File: config.mk
export PLATFORM = asap7
export DESIGN_NAME = segment_addr_gen
export DESIGN_NICKNAME = d
export VERILOG_FILES = /design/src/rtl/segment_addr_gen.sv
export SDC_FILE = /design/constraint.sdc
export NUM_CORES = 1
export LEC_CHECK = 0
export BUFFER_PORTS_ARGS = -buffer_cell BUFx3_ASAP7_75t_R
export CORE_MARGIN = 2
export CORE_UTILIZATION = 26
export CORNER = WC
export DETAILED_ROUTE_END_ITERATION = 12
export GPL_TIMING_DRIVEN = 0
export SYNTH_ARGS = -nofsm -noshare
export SYNTH_HDL_FRONTEND = slang
export SYNTH_SLANG_ARGS = --single-unit
File: constraint.sdc
# times in ps, capacitances in fF
create_clock -name clk -period 740 [get_ports clk]
set_input_delay 74 -clock clk [delete_from_list [all_inputs] [get_ports clk]]
set_output_delay 74 -clock clk [all_outputs]
set_load 10 [all_outputs]
File: src/rtl/segment_addr_gen.sv
// Segment:offset physical address generator: reads the selected segment register
// through the segment file read port and issues seg*16 + offset with a wrap flag.
module segment_addr_gen #(
    parameter int SEG_W  = 16,
    parameter int SHIFT  = 4,
    parameter int ADDR_W = 20
) (
    input  logic              clk,
    input  logic              rst,
    input  logic              req_valid,
    output logic              req_ready,
    input  logic [1:0]        req_seg,
    input  logic [SEG_W-1:0]  req_offset,
    output logic              seg_we,
    output logic [1:0]        seg_sel,
    input  logic [SEG_W-1:0]  seg_data,
    output logic              addr_valid,
    input  logic              addr_ready,
    output logic [ADDR_W-1:0] addr,
    output logic              addr_wrap
);

    localparam int SUM_W = ADDR_W + 1;

    localparam logic [1:0] S_IDLE = 2'd0;
    localparam logic [1:0] S_READ = 2'd1;
    localparam logic [1:0] S_CALC = 2'd2;
    localparam logic [1:0] S_OUT  = 2'd3;

    logic [1:0]       state;
    logic [1:0]       state_nxt;
    logic [1:0]       sel_q;
    logic [SEG_W-1:0] offset_q;
    logic [ADDR_W-1:0] addr_q;
    logic             wrap_q;

    logic [SUM_W-1:0] seg_ext;
    logic [SUM_W-1:0] off_ext;
    logic [SUM_W-1:0] sum;

    logic accept;

    assign accept = req_valid && (state == S_IDLE);

    // One extra bit above ADDR_W keeps the carry that drives addr_wrap.
    always_comb begin
        seg_ext = SUM_W'(seg_data) << SHIFT;
        off_ext = SUM_W'(offset_q);
        sum     = seg_ext + off_ext;
    end

    always_comb begin
        state_nxt = state;
        case (state)
            S_IDLE:  if (req_valid) state_nxt = S_READ;
            S_READ:  state_nxt = S_CALC;
            S_CALC:  state_nxt = S_OUT;
            S_OUT:   if (addr_ready) state_nxt = S_IDLE;
            default: state_nxt = S_IDLE;
        endcase
    end

    always_ff @(posedge clk or negedge rst) begin
        if (!rst) begin
            state    <= S_IDLE;
            sel_q    <= '0;
            offset_q <= '0;
            addr_q   <= '0;
            wrap_q   <= 1'b0;
        end else begin
            state <= state_nxt;
            if (accept) begin
                sel_q    <= req_seg;
                offset_q <= req_offset;
            end
            if (state == S_CALC) begin
                addr_q <= sum[ADDR_W-1:0];
                wrap_q <= sum[ADDR_W];
            end
        end
    end

    assign req_ready  = (state == S_IDLE);
    assign seg_we     = 1'b0;
    assign seg_sel    = sel_q;
    assign addr_valid = (state == S_OUT);
    assign addr       = addr_q;
    assign addr_wrap  = wrap_q;

endmodule

==> run summary, run 1 <==
IO Port Bufs -> 62
vias per cell -> 5.65
count of cell types in the netlist -> 37
Least-Margin Pin Slew -> 195 ps
GRT overflow -> 0
flops & latches, synth -> 41
Die Span Y -> 16.0 um
final antenna-violating net count -> 0
VDD IR max -> 1.81 mV
CP max FO -> 3
Min Hold Slack -> 8.10 ps
commonest cells in the netlist -> DFFASRHQNx1, INVx1, AO21x1
ys async rst share -> 1.00
vias in the first global route -> 2561
CP Class -> reg -> reg
max-slew violations -> 0
final net count -> 417
Initial Util -> 0.270
crit path cell chain -> INVx1, AND2x2, FAx1, INVx1, MAJx2, AO221x1, AND4x1, AO21x1, OR3x1, OA211x2, BUFx2
CP Data Arrival Time -> 656 ps
syn avg cell area -> 0.138 um2
worst skew pair latency -> 85 ps
Row Count -> 43
sequential area share after synthesis -> 0.418
CTS Root Cell -> BUFx4
drc violations -> 0
H-Tree Depth -> 2
1st-iter DRT viols -> 44
slowest library cell on the worst path -> DFFASRHQNx1
final WL -> 826 um
Hold Vio Cnt, Final -> 0
Synth area leader -> DFFASRHQNx1
minimum clock period after layout -> 574 ps
CP peak stage delay -> 109 ps
Die ar. -> 255 um2
Mapped Cells -> 269
CTS tree -> built
final setup TNS -> 0 ps
Post-CTS Repair Setup Buffers -> 0
Area Overhead vs Synth -> 28.1%
predominant post-synthesis flop cell -> DFFASRHQNx1
FMAX -> 1740 MHz
clk sink count -> 41
Setup crit end kind -> flip-flop
post-synth top area share -> 0.418
final RePlAce weighted congestion -> 0.556
global-route wire length before repair -> 1.30 mm
RSZ-0062 raised after global routing -> false
layout cell share with drive strength beyond 1 -> 0.412
n_diodes -> 0
period utilization -> 0.776
Worst slew margin -> 0.391
Num CTS Buffers -> 5
clk slew on worst S/H paths -> 40 ps
type of the most critical hold path -> in -> async
Setup violations, final -> 0
Hold Buf Count CTS -> 0
max-cap violations -> 0
fill count -> 703
cell with the most instances after synthesis -> DFFASRHQNx1
Data required, critical path -> 822 ps
post-layout total power -> 399 uW
total power per unit cell area -> 8380 mW/mm2
Yosys Warn Count -> 1
LEAKAGE -> 442 nW
Mapped Area -> 37.2 um2
CP Launch Type -> flip-flop
Fin Clk Skew -> 5.89 ps
Die Span X -> 16.0 um
I/O pins -> 64
synth top area cells -> DFFASRHQNx1, AO21x1, XNOR2x2, AND2x2, NOR2x1
pin count of the biggest net entering global routing -> 42
post-CTS resize count -> 0
Core ar. -> 138 um2
CTS max path bufs -> 2
run status -> completed
DP HPWL -> 688 um
1st-pass router iterations -> 4
GRT Total Usage -> 0.0402
Critical Path Most Common Cell -> INVx1
wire per inst -> 1.78 um
via count -> 2629
-- through the flow --
stage | util | worst slack, ps | instances | area, um2
final | 0.346 | 166 | 465 | 47.7
after floorplan | - | 203 | 309 | 39.0
after detailed placement | 0.340 | 173 | 457 | 46.9
after CTS | 0.346 | 166 | 465 | 47.7
after global routing | 0.346 | 145 | 465 | 47.7
after global placement | 0.340 | 176 | 457 | 46.9
-- layer usage --
layer / global-route usage / routed length [um]
M5: 0.0244 / 66
M6: 0 / 0
M3: 0.0764 / 368
M7: 0 / 0
M4: 0.0187 / 72
M2: 0.0788 / 318
-- state kept, by name, indices dropped and copies added (netlist names) --
| register | cells |
|---|---|
| addr | 20 |
| addr_wrap | 1 |
| offset_q | 16 |
| seg_sel | 2 |
| state | 2 |
-- path summary, 6_finish.rpt --
path	startpoint	to	slack [ps]	cells past startpoint
worst max-delay path	offset_q[4]$_DFFE_PN0P_	addr[14]$_DFFE_PN0P_	166	11
worst min-delay path	rst	addr[1]$_DFFE_PN0P_	8	1
worst max register to register	offset_q[4]$_DFFE_PN0P_	addr[14]$_DFFE_PN0P_	166	11
worst min register to register	addr[16]$_DFFE_PN0P_	addr[16]$_DFFE_PN0P_	98	1
max in group asynchronous	rst	addr[14]$_DFFE_PN0P_	677	1
min in group clk	req_offset[3]	offset_q[3]$_DFFE_PN0P_	11	2
-- layout make-up --
class	count	area, um2	area share
Tie cell	42	1.84	0.0385
Clock inverter	3	0.262	0.00551
Timing Repair Buffer	62	5.42	0.114
Buffer	11	0.919	0.0193
Clock buffer	5	0.510	0.0107
Multi-Input combinational cell	176	18.9	0.396
Tap cell	86	2.51	0.0526
Inverter	39	1.76	0.0370
Sequential cell	41	15.5	0.326
-- worst max-delay path, delay by kind of cell, from the launching register on --
family / cells / cell delay [ps]
simple gates: 3 / 129
fa+ha+maj: 2 / 93
flops: 1 / 109
buf+inv: 3 / 85
compound gates: 3 / 155
-- placed cells by master, fill, tap and decap left out, types with 2 or more instances in the layout --
cell and n:
XOR2x2 6, BUFx4 5, OR2x2 6, AO22x1 8, BUFx2 9, MAJx2 4
AND3x1 10, AND4x1 2, AO32x1 3, OAI21x1 2, INVx1 37, INVx4 2
AO21x1 34, DFFASRHQNx1 41, AND2x2 23, OA21x2 8, NAND2x1 10, BUFx3 62
TIEHIx1 41, AO221x1 2, AOI21x1 3, NOR2x1 23, OA211x2 6, XNOR2x2 15
-- where the power goes --
part	leakage [nW]	internal (mW)	switching, mW
clock network	12.5	0.0113	0.0189
registers	99.3	0.0899	0.0162
logic	330	0.119	0.144
-- kinds of logic after synthesis --
logic type | count (synthesis) | share of synthesized area
and+or+nand+nor | 78 | 0.187
AOI/OAI and AO/OA | 72 | 0.211
buffers and inverters | 50 | 0.0721
DFF | 41 | 0.418
xor gates and xnor gates | 21 | 0.0905
adders and majority gates | 5 | 0.0196
other | 2 | 0.00235
(Power assumes the default switching activity.)
==> run 2: changes to the inputs <==
--- a/config.mk
+++ b/config.mk
@@ -5,6 +5,7 @@
 export SDC_FILE = /design/constraint.sdc
 export NUM_CORES = 1
 export LEC_CHECK = 0
+export ABC_AREA = 1
 export BUFFER_PORTS_ARGS = -buffer_cell BUFx3_ASAP7_75t_R
 export CORE_MARGIN = 2
 export CORE_UTILIZATION = 26
==> constraint.sdc (replaced) <==
# times in ps, capacitances in fF
create_clock -name clk -period 503 [get_ports clk]
set_input_delay 50.3 -clock clk [delete_from_list [all_inputs] [get_ports clk]]
set_output_delay 50.3 -clock clk [all_outputs]
set_load 10 [all_outputs]
==> run 2 against run 1 <==
  * Sequential share of layout area decreased by 4.1 points
  * Cell count rose by 20%
  * Sequential power rose by 51%
  * Utilization is 0.19 points higher
  * Global-route usage barely moved
  * Clock skew fell by 1.1 ps
  * Non-clock buffer count is 24 higher
  * Synthesized area increased by 13%
  * Maximum frequency grew 21%
  * Clock power is 57% higher
  * Power is 58% higher
  * Critical endpoint is now addr[18]$_DFFE_PN0P_
==> run summary, run 2 <==
Row Count -> 46 (+7.0%)
Core ar. -> 157 um2 (+14%)
max-cap violations -> 0 (unchanged)
commonest cells in the netlist -> INVx1, NOR2x1, DFFASRHQNx1
largest family of logic cells by synthesized area -> simple AND/OR/NAND/NOR gates
Non-Filler Instances -> 560 (+20%)
I/O pins -> 64 (unchanged)
total power per unit cell area -> 11600 mW/mm2 (+38%)
GRT overflow -> 0 (unchanged)
ys async rst share -> 1.00 (unchanged)
Worst slew margin -> 0.377 (-0.0142)
final antenna-violating net count -> 0 (unchanged)
Net Sw Power -> 310 uW (+73%)
hold depth -> 4
switching share of power -> 0.492 (+0.0436)
wire per inst -> 1.60 um (-9.8%)
CTS Root Cell -> BUFx4
GRT Total Usage -> 0.0402 (about the same)
Die Span Y -> 16.7 um (+4.8%)
Setup violations, final -> 0 (unchanged)
placed cells -> 528 (+16%)
CTS max path bufs -> 2 (unchanged)
Hold Vio Cnt, Final -> 0 (unchanged)
final WL -> 897 um (+8.6%)
CP max FO -> 4 (+1)
1st-pass router iterations -> 4 (unchanged)
H-Tree Depth -> 2 (unchanged)
via count -> 2966 (+13%)
worst skew pair latency -> 84 ps (about the same)
predominant post-synthesis flop cell -> DFFASRHQNx1
sequential area share after synthesis -> 0.369 (-0.0483)
reg-to-reg slack, setup -> 27 ps (-139 ps)
CP Data Arrival Time -> 532 ps (-124 ps)
minimum clock period after layout -> 476 ps (-97.9 ps)
count of cell types in the netlist -> 29 (-22%)
worst hold start -> seg_data[12]
n_diodes -> 0 (unchanged)
dpl ws -> 27.5 ps (-145 ps)
max-slew violations -> 0 (unchanged)
clk slew on worst S/H paths -> 38 ps (-2 ps)
run status -> completed
slowest library cell on the worst path -> DFFASRHQNx1
LEAKAGE -> 510 nW (+15%)
post-synthesis adder-cell area fraction -> 0.00485 (-0.0147)
Clock Power Share -> 0.075 (about the same)
Synth area leader -> DFFASRHQNx1
Least-Margin Pin Slew -> 199 ps (+4.54 ps)
CTS tree -> built
type of the most critical hold path -> in -> reg
Num CTS Buffers -> 5 (unchanged)
flops & latches, synth -> 41 (unchanged)
IO Port Bufs -> 62 (unchanged)
period utilization -> 0.947 (+0.171)
VDD IR max -> 2.05 mV (+13%)
Combinational Power Share -> 0.671 (+0.013)
post-CTS resize count -> 0 (unchanged)
CP Launch Type -> flip-flop
r2r worst-path depth -> 11 (unchanged)
Simple-Gate Fraction of Synth Area -> 0.230 (+0.0435)
post-synth top area share -> 0.369 (-0.0483)
Flop pwr share -> 0.254 (-0.012)
Initial Util -> 0.268 (-0.00165)
1st-iter DRT viols -> 51 (+16%)
Int Pwr -> 320 uW (+46%)
vias in the first global route -> 2820 (+10%)
final net count -> 506 (+21%)
Worst Hold End -> addr[16]$_DFFE_PN0P_
CP peak stage delay -> 104 ps (-4 ps)
most frequent cells in the layout -> BUFx3, INVx1, NOR2x1
reg-to-reg endpoint -> addr[18]$_DFFE_PN0P_
post-placement cell area -> 51.9 um2 (+11%)
synth top area cells -> DFFASRHQNx1, NOR2x1, AO21x1, INVx1, NAND2x1
layout cell share with drive strength beyond 1 -> 0.310 (-0.102)
clk sink count -> 41 (unchanged)
global-route wire length before repair -> 1.44 mm (+11%)
Setup crit end kind -> flip-flop
final RePlAce weighted congestion -> 0.528 (-5.1%)
cell with the most instances after synthesis -> INVx1
Post-CTS Repair Setup Buffers -> 0 (unchanged)
Yosys Warn Count -> 1 (unchanged)
smallest setup slack after layout -> 26.7 ps (-139 ps)
pin count of the biggest net entering global routing -> 42 (unchanged)
syn avg cell area -> 0.126 um2 (-8.9%)
CP Class -> reg -> reg
Mapped Area -> 42.1 um2 (+13%)
vias per cell -> 5.30 (-6.3%)
Die Span X -> 16.7 um (+4.8%)
Area Overhead vs Synth -> 29.6%
crit path cell chain -> INVx1, NAND2x1, INVx1, FAx1, INVx1, OAI21x1, AOI21x1, AOI21x1, OAI21x1, XOR2x2, OAI21x1
commonest non-fill, non-tap cell in the layout -> BUFx3
Mapped Cells -> 334 (+24%)
final instance area -> 54.5 um2 (+14%)
Fin Clk Skew -> 4.80 ps (-1.09 ps)
max reg flops -> 20 (unchanged)
Data required, critical path -> 558 ps (-264 ps)
RR Startpoint -> offset_q[4]$_DFFE_PN0P_
Hold Buf Count CTS -> 22 (+22)
Compound-Gate Fraction of Synth Area -> 0.214 (+0.00332)
Die ar. -> 280 um2 (+9.7%)
XOR/XNOR share of the synthesized area -> 0.0887 (-0.00181)
DP HPWL -> 758 um (+10%)
FMAX -> 2100 MHz (+21%)
drc violations -> 0 (unchanged)
RSZ-0062 raised after global routing -> false
final setup TNS -> 0 ps (unchanged)
run 2: changes by cell type in the layout (fill, tap and decap cells not counted), sizes merged, moves of 7 or more:
cell / before / now
BUF: 78 / 103
XOR2: 6 / 16
AOI21: 3 / 21
INV: 42 / 66
AND3: 11 / 2
NAND2: 10 / 32
NOR2: 23 / 61
AND2: 23 / 9
XNOR2: 15 / 7
OAI21: 2 / 20
AO22: 8 / 1
run 2: area by class of cell:
| class | count | area, um2 |
|---|---|---|
| multi-input combinational | 216 | 22.6 |
| clock inverter | 2 | 0.160 |
| clock buffer | 6 | 0.685 |
| timing repair buffer | 86 | 7.17 |
| inverter | 64 | 2.83 |
| tap | 92 | 2.68 |
| buffer | 11 | 0.977 |
| fill | 766 | 102 |
| tie | 42 | 1.84 |
| sequential | 41 | 15.5 |
run 2: power by group through the flow:
stage	registers (mW)	logic (mW)	clock network [mW]
global placement	0.163	0.420	0
CTS	0.161	0.428	0.0490
finish	0.160	0.423	0.0474
global route	0.163	0.446	0.0515
detailed placement	0.163	0.424	0
floorplan	0.159	0.353	0
run 2: worst max path at each step:
| stage | start | endpoint | slack, ps | depth (start not counted) |
|---|---|---|---|---|
| after floorplan | offset_q[4]$_DFFE_PN0P_ | addr[12]$_DFFE_PN0P_ | 56 | 11 |
| after global placement | offset_q[4]$_DFFE_PN0P_ | addr[18]$_DFFE_PN0P_ | 27 | 11 |
| after detailed placement | offset_q[4]$_DFFE_PN0P_ | addr[18]$_DFFE_PN0P_ | 28 | 11 |
| after CTS | offset_q[4]$_DFFE_PN0P_ | addr[18]$_DFFE_PN0P_ | 21 | 11 |
| after global routing | offset_q[4]$_DFFE_PN0P_ | addr[18]$_DFFE_PN0P_ | 2 | 11 |
| final | offset_q[4]$_DFFE_PN0P_ | addr[18]$_DFFE_PN0P_ | 27 | 11 |
run 2: cell families (layout without fill, tap and decap cells):
kind of cell             after synthesis  after routing
AO/OA/AOI/OAI                         86             86
XOR/XNOR                              23             23
adder cells (fa/ha/maj)                1              1
buffers and inverters                 75            169
flip-flops                            41             41
other                                  2             42
AND/OR/NAND/NOR                      106            106
run 2: metal layers:
metal / vias up / global-route usage / wire (um)
M4: 39 / 0.0198 / 77
M2: 1561 / 0.0907 / 386
M5: 0 / 0.0210 / 57
M6: 0 / 0 / 0
M3: 130 / 0.0675 / 375
M1: 1236 / - / -
M7: - / 0 / 0
run 2: through the flow:
step                      power [mW]   util  hold slack (ps)
after floorplan                0.513      -             22.1
after global placement         0.583  0.331             83.2
after detailed placement       0.587  0.331             84.6
after CTS                      0.637  0.347             1.20
after global routing           0.661  0.347             1.19
final                          0.631  0.347             4.41
run 2: worst max-delay path, delay by kind of cell (launching register included):
| kind | cells | cell delay, ps |
|---|---|---|
| AOI/OAI and AO/OA | 5 | 145 |
| xor gates and xnor gates | 1 | 46 |
| adders and majority gates | 1 | 36 |
| buffers and inverters | 3 | 85 |
| DFF | 1 | 104 |
| and+or+nand+nor | 1 | 29 |
==> run 3: changes to the inputs <==
--- a/config.mk
+++ b/config.mk
@@ -8,10 +8,11 @@
 export ABC_AREA = 1
 export BUFFER_PORTS_ARGS = -buffer_cell BUFx3_ASAP7_75t_R
 export CORE_MARGIN = 2
-export CORE_UTILIZATION = 26
+export CORE_UTILIZATION = 51
 export CORNER = WC
 export DETAILED_ROUTE_END_ITERATION = 12
 export GPL_TIMING_DRIVEN = 0
+export PLACE_DENSITY = 0.79
 export SYNTH_ARGS = -nofsm -noshare
 export SYNTH_HDL_FRONTEND = slang
 export SYNTH_SLANG_ARGS = --single-unit
==> run 3 against run 2 <==
  * Via count is 0.78% lower
  * Count of clock-buffer cells in the layout shrank 1
  * Sequential power is essentially flat
  * Utilization rose by 32 points
  * Clock skew rose by 4.9 ps
  * Maximum frequency rose by 0.62%
  * Sequential share of layout area up 0.36 points
  * Hold slack gained 1.2 ps
  * Flip-flop and latch count unchanged
==> run summary, run 3 (synthesis gave the netlist of run 2 again) <==
run status -> completed
GRT Total Usage -> 0.0580 (+0.0178)
VDD IR max -> 3.97 mV (+94%)
final antenna-violating net count -> 0 (unchanged)
CTS tree -> built
final net count -> 509 (+0.59%)
period utilization -> 0.941 (-0.00583)
minimum clock period after layout -> 473 ps (-2.93 ps)
final setup TNS -> 0 ps (unchanged)
dpl ws -> 25.2 ps (-2.31 ps)
total power per unit cell area -> 11500 mW/mm2 (-0.22%)
H-Tree Depth -> 2 (unchanged)
final instance area -> 53.8 um2 (-1.3%)
Area Overhead vs Synth -> 28.0%
Worst slew margin -> 0.429 (+0.0524)
pin count of the biggest net entering global routing -> 42 (unchanged)
GRT overflow -> 0 (unchanged)
Die Span X -> 13.1 um (-22%)
Fin Clk Skew -> 9.73 ps (+4.93 ps)
Hold Vio Cnt, Final -> 0 (unchanged)
vias in the first global route -> 2833 (+0.46%)
1st-iter DRT viols -> 95 (+86%)
post-placement cell area -> 51.2 um2 (-1.5%)
CP Data Arrival Time -> 528 ps (-3 ps)
final WL -> 770 um (-14%)
Setup crit end kind -> flip-flop
global-route wire length before repair -> 1.30 mm (-9.5%)
Num CTS Buffers -> 5 (unchanged)
post-layout util -> 0.670 (+0.323)
1st-pass router iterations -> 2 (-2)
wire per inst -> 1.43 um (-10%)
max reg flops -> 20 (unchanged)
clk sink count -> 41 (unchanged)
max-cap violations -> 0 (unchanged)
type of the most critical hold path -> in -> reg
CP max FO -> 4 (unchanged)
max-slew violations -> 0 (unchanged)
layout cell share with drive strength beyond 1 -> 0.318 (+0.00864)
smallest setup slack after layout -> 29.6 ps (+2.93 ps)
FMAX -> 2110 MHz (+0.62%)
n_diodes -> 0 (unchanged)
most frequent cells in the layout -> BUFx3, INVx1, NOR2x1
commonest non-fill, non-tap cell in the layout -> BUFx3
Die ar. -> 171 um2 (-39%)
worst skew pair latency -> 85 ps (about the same)
Min Hold Slack -> 5.64 ps (+1.23 ps)
RSZ-0062 raised after global routing -> false
clk slew on worst S/H paths -> 66 ps (+28 ps)
via count -> 2943 (-0.78%)
post-layout total power -> 621 uW (-1.5%)
placed cells -> 502 (-4.9%)
CTS Root Cell -> BUFx2
Data required, critical path -> 558 ps (about the same)
final RePlAce weighted congestion -> 0.530 (+0.55%)
CP Launch Type -> flip-flop
DP HPWL -> 653 um (-14%)
I/O pins -> 64 (unchanged)
drc violations -> 0 (unchanged)
Least-Margin Pin Slew -> 183 ps (-16.8 ps)
Initial Util -> 0.524 (+0.256)
vias per cell -> 5.48 (+3.5%)
Setup violations, final -> 0 (unchanged)
CP Class -> reg -> reg
LEAKAGE -> 509 nW (-0.20%)
Row Count -> 33 (-28%)
Non-Filler Instances -> 537 (-4.1%)
Core ar. -> 80.4 um2 (-49%)
CTS max path bufs -> 2 (unchanged)
Die Span Y -> 13.1 um (-22%)
IO Port Bufs -> 62 (unchanged)
==> run 3: worst max-delay path, stage by stage, from the launching register on <==
cell,delay [ps]
DFFASRHQNx1,116
INVx2,30
NAND2x2,21
INVx1,23
FAx1,33
INVx1,26
OAI21x1,26
AOI21x1,38
AOI21x1,39
OAI21x1,30
XOR2x2,46
OAI21x1,17
==> run 3: metal layers <==
layer | part of all wire | wire [um] | GRT usage | vias to the layer above
M2 | 0.38 | 291 | 0.128 | 1530
M5 | 0.062 | 48 | 0.0205 | 2
M7 | 0 | 0 | 0 | -
M3 | 0.46 | 353 | 0.113 | 126
M4 | 0.10 | 78 | 0.0229 | 43
M6 | 0 | 0 | 0 | 0
M1 | - | - | - | 1242
==> run 3: area by class of cell <==
cell class	instances	area [um2]
Inverter	64	2.84
Tap cell	66	1.92
Clock buffer	5	0.365
Tie cell	42	1.84
Timing Repair Buffer	89	7.39
Clock inverter	3	0.262
Sequential cell	41	15.5
Multi-Input combinational cell	216	22.7
Buffer	11	0.977
Fill cell	483	26.5
==> run 3: final timing paths <==
check	from	end	slack [ps]	cells past startpoint
hold reg to reg	addr[4]$_DFFE_PN0P_	addr[4]$_DFFE_PN0P_	81	1
setup reg to reg	offset_q[4]$_DFFE_PN0P_	addr[18]$_DFFE_PN0P_	30	11
max in group asynchronous	rst	offset_q[9]$_DFFE_PN0P_	445	2
min in group asynchronous	rst	addr[3]$_DFFE_PN0P_	7	2
hold / removal	req_offset[13]	offset_q[13]$_DFFE_PN0P_	6	3
setup / recovery	offset_q[4]$_DFFE_PN0P_	addr[18]$_DFFE_PN0P_	30	11
==> run 3: power breakdown <==
group          switching [mW]  internal (mW)
Combinational           0.254          0.169
Clock                  0.0271         0.0107
Sequential             0.0285          0.132
Total                   0.309          0.311
==> run 3: what timing repair did <==
action,in CTS,in global routing
hold endpoints to repair,63,1
resized for setup,0,2
endpoints found under the setup margin,0,4
hold buffers,24,1
setup buffers,0,2
